$ cat config.mk
export PLATFORM = asap7
export DESIGN_NAME = antirebote_debounce
export DESIGN_NICKNAME = d
export VERILOG_FILES = /design/src/rtl/sync_ff_chain.sv /design/src/rtl/antirebote_debounce.sv
export SDC_FILE = /design/constraint.sdc
export NUM_CORES = 1
export LEC_CHECK = 0
export BUFFER_PORTS_ARGS = -buffer_cell BUFx4_ASAP7_75t_R
export CAP_MARGIN = 20
export CORE_AREA = 1 1 5.1 5.3
export CORNER = TC
export CTS_CLUSTER_SIZE = 25
export DETAILED_ROUTE_END_ITERATION = 8
export DIE_AREA = 0 0 6.1 6.3
export GPL_TIMING_DRIVEN = 1
export SETUP_SLACK_MARGIN = 40.0
export SYNTH_ARGS = -nofsm -noshare
export SYNTH_HDL_FRONTEND = slang
export SYNTH_SLANG_ARGS = --single-unit
$ cat constraint.sdc
# times in ps, capacitances in fF
create_clock -name clk -period 180 [get_ports clk]
set_input_delay 18 -clock clk [delete_from_list [all_inputs] [get_ports clk]]
set_output_delay 18 -clock clk [all_outputs]
set_load 10 [all_outputs]
$ cat src/rtl/sync_ff_chain.sv
// N-stage flip-flop synchroniser for an asynchronous single-bit input.
// Stages are plain back-to-back flops so metastability has full cycles to resolve.
module sync_ff_chain #(
    parameter int N = 2
) (
    input  logic clk,
    input  logic rst,
    input  logic i_d,
    output logic o_q
);

    logic [N-1:0] r_stages;

    always_ff @(posedge clk) begin
        if (rst) r_stages <= '0;
        else     r_stages <= {r_stages[N-2:0], i_d};
    end

    assign o_q = r_stages[N-1];

endmodule

$ cat src/rtl/antirebote_debounce.sv
// Button conditioner: synchronise, require a stable level, then emit either a
// one-cycle press pulse or the registered debounced level.
module antirebote_debounce #(
    parameter int SYNC_STAGES   = 2,
    parameter int STABLE_CYCLES = 3,
    parameter int PULSE_MODE    = 1
) (
    input  logic bot,
    input  logic clk,
    input  logic rst,
    output logic Y
);

    localparam int              CNT_W    = $clog2(STABLE_CYCLES) + 1;
    localparam logic [CNT_W-1:0] CNT_LAST = CNT_W'(STABLE_CYCLES - 1);

    logic             w_s;
    logic [CNT_W-1:0] r_cnt;
    logic             r_db;
    logic             r_y;

    sync_ff_chain #(.N(SYNC_STAGES)) u_sync (
        .clk (clk),
        .rst (rst),
        .i_d (bot),
        .o_q (w_s)
    );

    // Count consecutive samples disagreeing with db; any agreeing sample restarts it.
    always_ff @(posedge clk) begin
        if (rst) begin
            r_cnt <= '0;
            r_db  <= 1'b0;
        end else if (w_s != r_db) begin
            if (r_cnt == CNT_LAST) begin
                r_db  <= w_s;
                r_cnt <= '0;
            end else begin
                r_cnt <= r_cnt + CNT_W'(1);
            end
        end else begin
            r_cnt <= '0;
        end
    end

    generate
        if (PULSE_MODE != 0) begin : g_pulse
            logic r_db_prev;
            always_ff @(posedge clk) begin
                if (rst) begin
                    r_db_prev <= 1'b0;
                    r_y       <= 1'b0;
                end else begin
                    r_db_prev <= r_db;
                    r_y       <= r_db & ~r_db_prev;
                end
            end
        end else begin : g_level
            always_ff @(posedge clk) begin
                if (rst) r_y <= 1'b0;
                else     r_y <= r_db;
            end
        end
    endgenerate

    assign Y = r_y;

endmodule

==> Word level (Yosys, flattened, before mapping) <==
Index checks and enable logic that the tools add are counted.
{ "classes": {"reduce_logical": 2, "n_eq_ne": 2, "addsub": 1, "bitwise_logic": 3} }
{ "ops": {"columns": ["cell", "count"], "rows": [
  ["3-bit by 1-bit adder with 3-bit output (second input constant)", 1],
  ["3-bit by 2-bit equality test with 1-bit output (second input constant)", 1],
  ["3-bit OR reduction", 1],
  ["1-bit inverter", 2],
  ["2-bit AND reduction", 1],
  ["1-bit AND", 1],
  ["1-bit inequality test", 1]
]} }
{ "word_totals": {"word_cells": 13, "reg_bits": 8, "out_inout_bits": 1, "inputBits": 3} }

==> Longest topological paths before layout <==
Gate-level depths: netlist of run 1.
{ "logic_depth": {"word_depth": 3, "depth_mapped": 3, "ltp_nobuf": 3} }

==> Modules after synthesis <==
From an unflattened synthesis of run 1, not the netlist that was laid out.
{ "unflattened": {"cells_unflattened": 31, "area_unflattened_um2": 4.345} }
{ "modules_own_cells": {"columns": ["module", "instances", "seq_area_each_um2", "cells_each", "area_per_inst_um2"], "rows": [
  ["antirebote_debounce", 1, 1.750, 25, 3.426],
  ["sync_ff_chain", 1, 0.583, 6, 0.919]
]} }

==> Worst setup path before layout of run 1 <==
OpenSTA, ideal clock, no wires.
{ "synth_path": {"kind": "register to register", "start": "reg r_cnt[1]", "end": "reg r_db", "path_buffers": 0, "required_ps": 160.1, "setup_slack_ps": 27.4, "arrival_time_ps": 132.7, "path_stages_with_launch": 4, "period_less_slack_ps": 152.6, "setup_ps": 19.9, "cell_sequence": "DFFHQNx1 -> INVx1 -> AND5x1 -> AO21x1"} }
{ "synth_via": {"elab_chain_cells": 2} }
{ "synth_rtl": {"columns": ["element", "line_no", "text"], "rows": [
  ["start, declared", "antirebote_debounce.sv:18", "logic [CNT_W-1:0] r_cnt;"],
  ["start signal, assigned", "antirebote_debounce.sv:39", "r_cnt <= r_cnt + CNT_W'(1);"],
  ["3-bit by 2-bit equality test with 1-bit output", "antirebote_debounce.sv:35", "if (r_cnt == CNT_LAST) begin"],
  ["2-bit AND reduction (no source line)", null, null],
  ["end signal, assigned", "antirebote_debounce.sv:36", "r_db <= w_s;"],
  ["end, declared", "antirebote_debounce.sv:19", "logic r_db;"]
]} }
No other way between the ends.
A chain may end at the register's enable or synchronous reset.

==> Worst setup path after layout of run 1 <==
{ "layout_path": {"start": "reg u_sync.r_stages[1]", "end": "reg r_cnt[0]"} }
{ "layout_via": {"elab_chain_cells": 3} }
{ "layout_rtl": {"columns": ["element", "line_no", "text"], "rows": [
  ["start, declared", "sync_ff_chain.sv:12", "logic [N-1:0] r_stages;"],
  ["start signal, assigned", "sync_ff_chain.sv:16", "else r_stages <= {r_stages[N-2:0], i_d};"],
  ["1-bit inequality test", "antirebote_debounce.sv:34", "end else if (w_s != r_db) begin"],
  ["1-bit inverter (no source line)", null, null],
  ["3-bit OR reduction (no source line)", null, null]
]} }
No other way between the ends.

==> results of run 1 <==
[worst min path at each step]
stage | cells after the start | endpoint | start | slack [ps]
after floorplan | 1 | u_sync.r_stages[1] | rst | 13
after global placement | 2 | u_sync.r_stages[1] | rst | 39
after detailed placement | 2 | u_sync.r_stages[1] | rst | 40
after CTS | 2 | u_sync.r_stages[0] | bot | 7
after global routing | 2 | u_sync.r_stages[0] | bot | 5
final | 2 | u_sync.r_stages[0] | bot | 8
[where the power goes]
part / leakage, nW / internal (mW) / switching [mW] / total (mW)
combinational: 3.25 / 0.00265 / 0.00166 / 0.00430
clock: 0.205 / 0.0170 / 0.0167 / 0.0337
sequential: 1.77 / 0.0536 / 0.000621 / 0.0542
[per-stage QoR]
step / cells / setup slack [ps] / hold WS [ps]
5_1_grt: 69 / 25.4 / 4.94
6_report: 69 / 29.1 / 7.70
2_1_floorplan: 30 / 27.4 / 13.5
3_5_place_dp: 63 / 22.9 / 39.5
4_1_cts: 69 / 28.1 / 6.89
3_3_place_gp: 63 / 24.4 / 38.9
[critical path, delay by kind of cell (launching register included)]
family	cells	cell delay (ps)
AND/OR/NAND/NOR	1	22
XOR/XNOR	1	31
flip-flops	1	59
AO/OA/AOI/OAI	1	34
[sequential cells by signal, indices dropped and copies added, names as in the netlist]
| signal | cells |
|---|---|
| Y | 1 |
| g_pulse.r_db_prev | 1 |
| r_cnt | 3 |
| r_db | 1 |
| u_sync.r_stages | 2 |
[area by class of cell]
| class | instances | area (µm²) | area share (%) |
|---|---|---|---|
| repair buffers | 6 | 0.598 | 10.1 |
| inverters | 6 | 0.262 | 4.44 |
| well taps | 30 | 0.875 | 14.8 |
| multi-input cells | 16 | 1.62 | 27.4 |
| flip-flops and latches | 8 | 2.33 | 39.5 |
| clock buffers | 3 | 0.219 | 3.70 |
[cell families after synthesis]
group                  Yosys count  share of synthesized area (%)
buffers and inverters            6                           6.23
flip-flops                       8                           55.4
AND/OR/NAND/NOR                 11                           24.9
XOR/XNOR                         1                           4.15
AO/OA/AOI/OAI                    4                           9.34
[metal layers]
layer | GRT usage (%) | wire length, µm | up-vias
M7 | 0 | 0 | -
M3 | 3.17 | 20 | 15
M2 | 4.20 | 21 | 119
M6 | 0 | 0 | 0
M1 | - | - | 113
M5 | 1.52 | 2 | 0
M4 | 2.87 | 8 | 6
[cell usage in the layout, fill, tap and decap left out]
cell type,netlist,layout
NOR2x1,2,2
AND5x1,1,1
AND2x2,3,3
AO21x1,2,2
OR3x1,2,2
INVx1,6,6
BUFx3,0,2
XOR2x1,1,1
DFFHQNx1,8,8
BUFx2,0,4
OA21x2,1,1
AND3x1,2,2
OA211x2,1,1
BUFx6f,0,1
BUFx4,0,2
AND2x4,1,1
[repair_timing]
action / CTS / global route
setup endpoints to repair: 5 / 5
gates resized for setup: 2 / 0
setup buffers: 2 / 0
endpoints found under the hold margin: 1 / 0
pin swaps: 3 / 1
hold buffers: 1 / 0
==> flow_metrics.env, run 1 <==
export IMPL_outcome="complete, no violations"
export IMPL_die_h_um=6.30
export IMPL_cts_htree_levels=1
export IMPL_drt_total_wl_um=52
export IMPL_grt_max_degree=6
export IMPL_grt_setup_unrepaired="true"
export IMPL_fp_dieArea_um2=38.4
export IMPL_start_kind="flip-flop"
export IMPL_placed_area_um2=5.39
export IMPL_tightest_slew_ps=40.4
export IMPL_nNetsFinal=44
export IMPL_post_route_util_pct=36.0
export IMPL_p_leak_nw=5.22
export IMPL_skew_ps=1.65
export IMPL_die_x_um=6.10
export IMPL_synth_area_leaders="DFFHQNx1 (55%), AND2x2 (6.2%), INVx1 (6.2%)"
export IMPL_grt_first_pass_wirelength_um=98
export IMPL_synth_flop_cell="DFFHQNx1"
export IMPL_reg2reg_to="r_cnt[0]"
export IMPL_grt_use_total_pct=2.29
export IMPL_cts_max_path_buffers=2
export IMPL_gp_congestion=0.463
export IMPL_rows=15
export IMPL_vias=253
export IMPL_io_pins=4
export IMPL_path_cells="XOR2x1 > AND2x4 > OA211x2"
export IMPL_finalCritPeriodShare_pct=83.8
export IMPL_cts_tree="done"
export IMPL_rrSetupSlack_ps=29
export IMPL_synth_commonest_cells="DFFHQNx1 (8), INVx1 (6), AND2x2 (3)"
export IMPL_max_stage_delay_ps=59
export IMPL_startpoint="u_sync.r_stages[1]"
export IMPL_syn_nets=33
export IMPL_ant_nets=0
export IMPL_io_buffer_count=3
export IMPL_worstRegToRegCells=3
export IMPL_setup_tns_ps=0
export IMPL_clock_sinks=8
export IMPL_grt_overflow_total=0
export IMPL_endpoint_kind="flip-flop"
export IMPL_ys_seq_area_share_pct=55.4
export IMPL_yosysTopAreaCell="DFFHQNx1"
export IMPL_design_area_um2=5.90
export IMPL_worstSetupPathType="flip-flop to flip-flop"
export IMPL_r2r_start="u_sync.r_stages[1]"
export IMPL_synth_area_um2=4.21
export IMPL_drive_above_1_share_pct=38.5
export IMPL_synth_top_cell_area_share_pct=55.4
export IMPL_dr_first_iter_drc_count=0
export IMPL_hold_violations=0
export IMPL_async_flop_share_pct=0
export IMPL_cts_root_buf="BUFx2"
export IMPL_synth_most_common_cell="DFFHQNx1"
export IMPL_avgSynthCellArea_um2=0.140
export IMPL_critical_path_required_ps=212
export IMPL_core_um2=16.4
export IMPL_drc=0
export IMPL_post_drt_wl_per_cell_um=0.754
export IMPL_grt_pass1_vias=248
export IMPL_synth_distinct_cells=12
export IMPL_worst_path_max_fanout=3
export IMPL_syn_inst=30
export IMPL_setup_viol=0
export IMPL_diodes=0
export IMPL_vias_per_cell=3.67
export IMPL_critical_path_slowest_cell="DFFHQNx1"
export IMPL_vdd_drop_max_mv=3.54
export IMPL_p_total_mw=0.0922
export IMPL_yosysWarnings=1
export IMPL_cp_arrival_ps=183
export IMPL_power_density_nw_per_um2=15600
export IMPL_cap_violations=0
export IMPL_firstDrtPassIters=1
export IMPL_hpwl_um=36
export IMPL_fillers=83
export IMPL_initial_core_util_pct=25.7
export IMPL_clock_latency_ps=37
export IMPL_relSlewSlack_pct=87.4
export IMPL_endpoint="r_cnt[0]"
export IMPL_synth_seq_cells=8
export IMPL_fin_crit_ps=151
export IMPL_syn2layout_area_growth_pct=40.1
export IMPL_slew_viol_final=0
export IMPL_cts_reportedPaths_clkPinSlew_ps=15
export IMPL_hold_class="input pin to flip-flop"
export IMPL_cts_buffers=3
export IMPL_timing_fmax_ghz=6.63
(Power assumes the default switching activity.)
==> run 2, diff against run 1 <==
==> constraint.sdc (replaced) <==
# times in ps, capacitances in fF
create_clock -name clk -period 150 [get_ports clk]
set_input_delay 15 -clock clk [delete_from_list [all_inputs] [get_ports clk]]
set_output_delay 15 -clock clk [all_outputs]
set_load 10 [all_outputs]
==> flow_metrics.env, run 2 (synthesized netlist as in run 1, its figures left out) <==
export IMPL_outcome="finished with violations"
export IMPL_failed_checks="setup timing"
export IMPL_pwr_share_comb_pct=4.8
export IMPL_path_cells="XOR2x1 > AND2x4 > OA211x2"
export IMPL_endpoint_kind="flip-flop"
export IMPL_gr_usage_m4_pct=2.06
export IMPL_grt_util_m2_pct=3.79
export IMPL_cp_arrival_ps=182
export IMPL_critical_path_slowest_cell="DFFHQNx1"
export IMPL_cts_tree="done"
export IMPL_final_common_cell="DFFHQNx1"
export IMPL_final_cell_mix="DFFHQNx1 (8), INVx1 (6), BUFx2 (4), AND2x2 (3)"
export IMPL_hp_start="bot"
export IMPL_switching_share_pct=20.4
export IMPL_worstSetupPathType="flip-flop to flip-flop"
export IMPL_diodes=0
export IMPL_fin_cells=69
export IMPL_hold_path_end="u_sync.r_stages[0]"
export IMPL_clock_sinks=8
export IMPL_drt_total_wl_um=51
export IMPL_die_x_um=6.10
export IMPL_start_kind="flip-flop"
export IMPL_intPower_mw=0.0879
export IMPL_dr_first_iter_drc_count=0
export IMPL_clkPwrFrac_pct=36.3
export IMPL_p_leak_nw=5.28
export IMPL_post_route_util_pct=36.4
export IMPL_vias=252
export IMPL_busiest_layer="M2"
export IMPL_crit_buf_inv=0
export IMPL_setup_tns_ps=-0.795
export IMPL_grt_max_degree=6
export IMPL_cts_buffers=3
export IMPL_cts_htree_levels=1
export IMPL_drc=0
export IMPL_p_switching_mw=0.0225
export IMPL_reg_largest_list="r_cnt: 3 flops, u_sync.r_stages: 2 flops"
export IMPL_initial_core_util_pct=25.7
export IMPL_cts_root_buf="BUFx2"
export IMPL_grt_overflow_total=0
export IMPL_skew_ps=1.60
export IMPL_hold_violations=0
export IMPL_vias_per_cell=3.65
export IMPL_cts_reportedPaths_clkPinSlew_ps=15
export IMPL_power_density_nw_per_um2=18500
export IMPL_slew_viol_final=0
export IMPL_io_buffer_count=3
export IMPL_ant_nets=0
export IMPL_firstDrtPassIters=1
export IMPL_reg2reg_to="r_cnt[0]"
export IMPL_p_seq_share_pct=59.0
export IMPL_syn2layout_area_growth_pct=41.5
export IMPL_dp_cells=64
export IMPL_grt_setup_unrepaired="true"
export IMPL_timing_fmax_ghz=6.63
export IMPL_worstRegToRegCells=3
export IMPL_grt_pass1_vias=248
export IMPL_relSlewSlack_pct=87.3
export IMPL_io_pins=4
export IMPL_setup_slack_ps=-0.795
export IMPL_cts_max_path_buffers=2
export IMPL_hold_depth=2
export IMPL_fp_dieArea_um2=38.4
export IMPL_wl_m3_um=20
export IMPL_grt_use_m3_pct=2.85
export IMPL_drt_m2_wl_um=22
export IMPL_nNetsFinal=44
export IMPL_finalCritPeriodShare_pct=101
export IMPL_max_stage_delay_ps=59
export IMPL_largest_register_ff_count=3
export IMPL_die_h_um=6.30
export IMPL_worst_path_max_fanout=3
export IMPL_cap_violations=0
export IMPL_hpwl_um=40.3
export IMPL_fin_crit_ps=151
export IMPL_vdd_drop_max_mv=4.44
export IMPL_m4_length_um=4
export IMPL_grt_use_total_pct=1.98
export IMPL_rrSetupSlack_ps=-0.8
export IMPL_tightest_slew_ps=40.5
export IMPL_crit_family="flip-flops"
export IMPL_rows=15
export IMPL_gp_congestion=0.457
export IMPL_regMostFlops="r_cnt"
export IMPL_setup_viol=1
export IMPL_r2r_start="u_sync.r_stages[1]"
export IMPL_core_um2=16.4
export IMPL_critical_path_required_ps=182
export IMPL_crit_cells=3
export IMPL_post_drt_wl_per_cell_um=0.739
export IMPL_drive_above_1_share_pct=41.0
export IMPL_grt_first_pass_wirelength_um=87
export IMPL_clock_latency_ps=36
export IMPL_hold_class="input pin to flip-flop"
-- run 2: routing by layer --
metal / vias to the layer above / share of wire (%)
M1: 113 / -
M2: 122 / 43
M3: 13 / 39
M4: 4 / 7.8
M5: 0 / 5.9
M6: 0 / 0
M7: - / 0
-- run 2: cell type report --
class	count	area (µm²)
tap	30	0.875
multi-input combinational	16	1.68
clock buffer	3	0.219
fill	88	10.4
timing repair buffer	6	0.598
sequential	8	2.33
inverter	6	0.262
-- run 2: per-stage QoR --
| step | power [mW] | hold slack, ps | worst slack (ps) | instance area, µm² |
|---|---|---|---|---|
| floorplan | 0.0696 | 10.5 | -2.55 | 4.21 |
| CTS | 0.111 | 4.17 | -1.59 | 5.90 |
| finish | 0.110 | 4.88 | -0.795 | 5.96 |
| detailed placement | 0.0717 | 35.9 | -3.36 | 5.48 |
| global route | 0.113 | 3.14 | -4.12 | 5.96 |
| global placement | 0.0717 | 35.9 | -3.26 | 5.48 |
-- run 2: repair_timing --
item | 4_1_cts | 5_1_grt
endpoints found under the hold margin | 2 | 0
setup endpoints to repair | 6 | 7
resized for setup | 2 | 1
setup buffers | 1 | 0
pin swaps | 3 | 2
hold buffers | 1 | 0
-- run 2: power groups by stage --
stage          clock [mW]  sequential, mW  combinational [mW]
2_1_floorplan           0          0.0669             0.00271
3_3_place_gp            0          0.0670             0.00470
3_5_place_dp            0          0.0670             0.00471
4_1_cts            0.0410          0.0651             0.00513
5_1_grt            0.0428          0.0651             0.00552
6_report           0.0400          0.0651             0.00526
-- run 2: worst max path at each step --
stage          slack [ps]       end          startpoint
6_report             -0.8  r_cnt[0]  u_sync.r_stages[1]
5_1_grt                -4  r_cnt[0]                r_db
4_1_cts                -2  r_cnt[0]  u_sync.r_stages[1]
3_5_place_dp           -3  r_cnt[0]                r_db
3_3_place_gp           -3  r_cnt[0]                r_db
2_1_floorplan          -3      r_db            r_cnt[1]
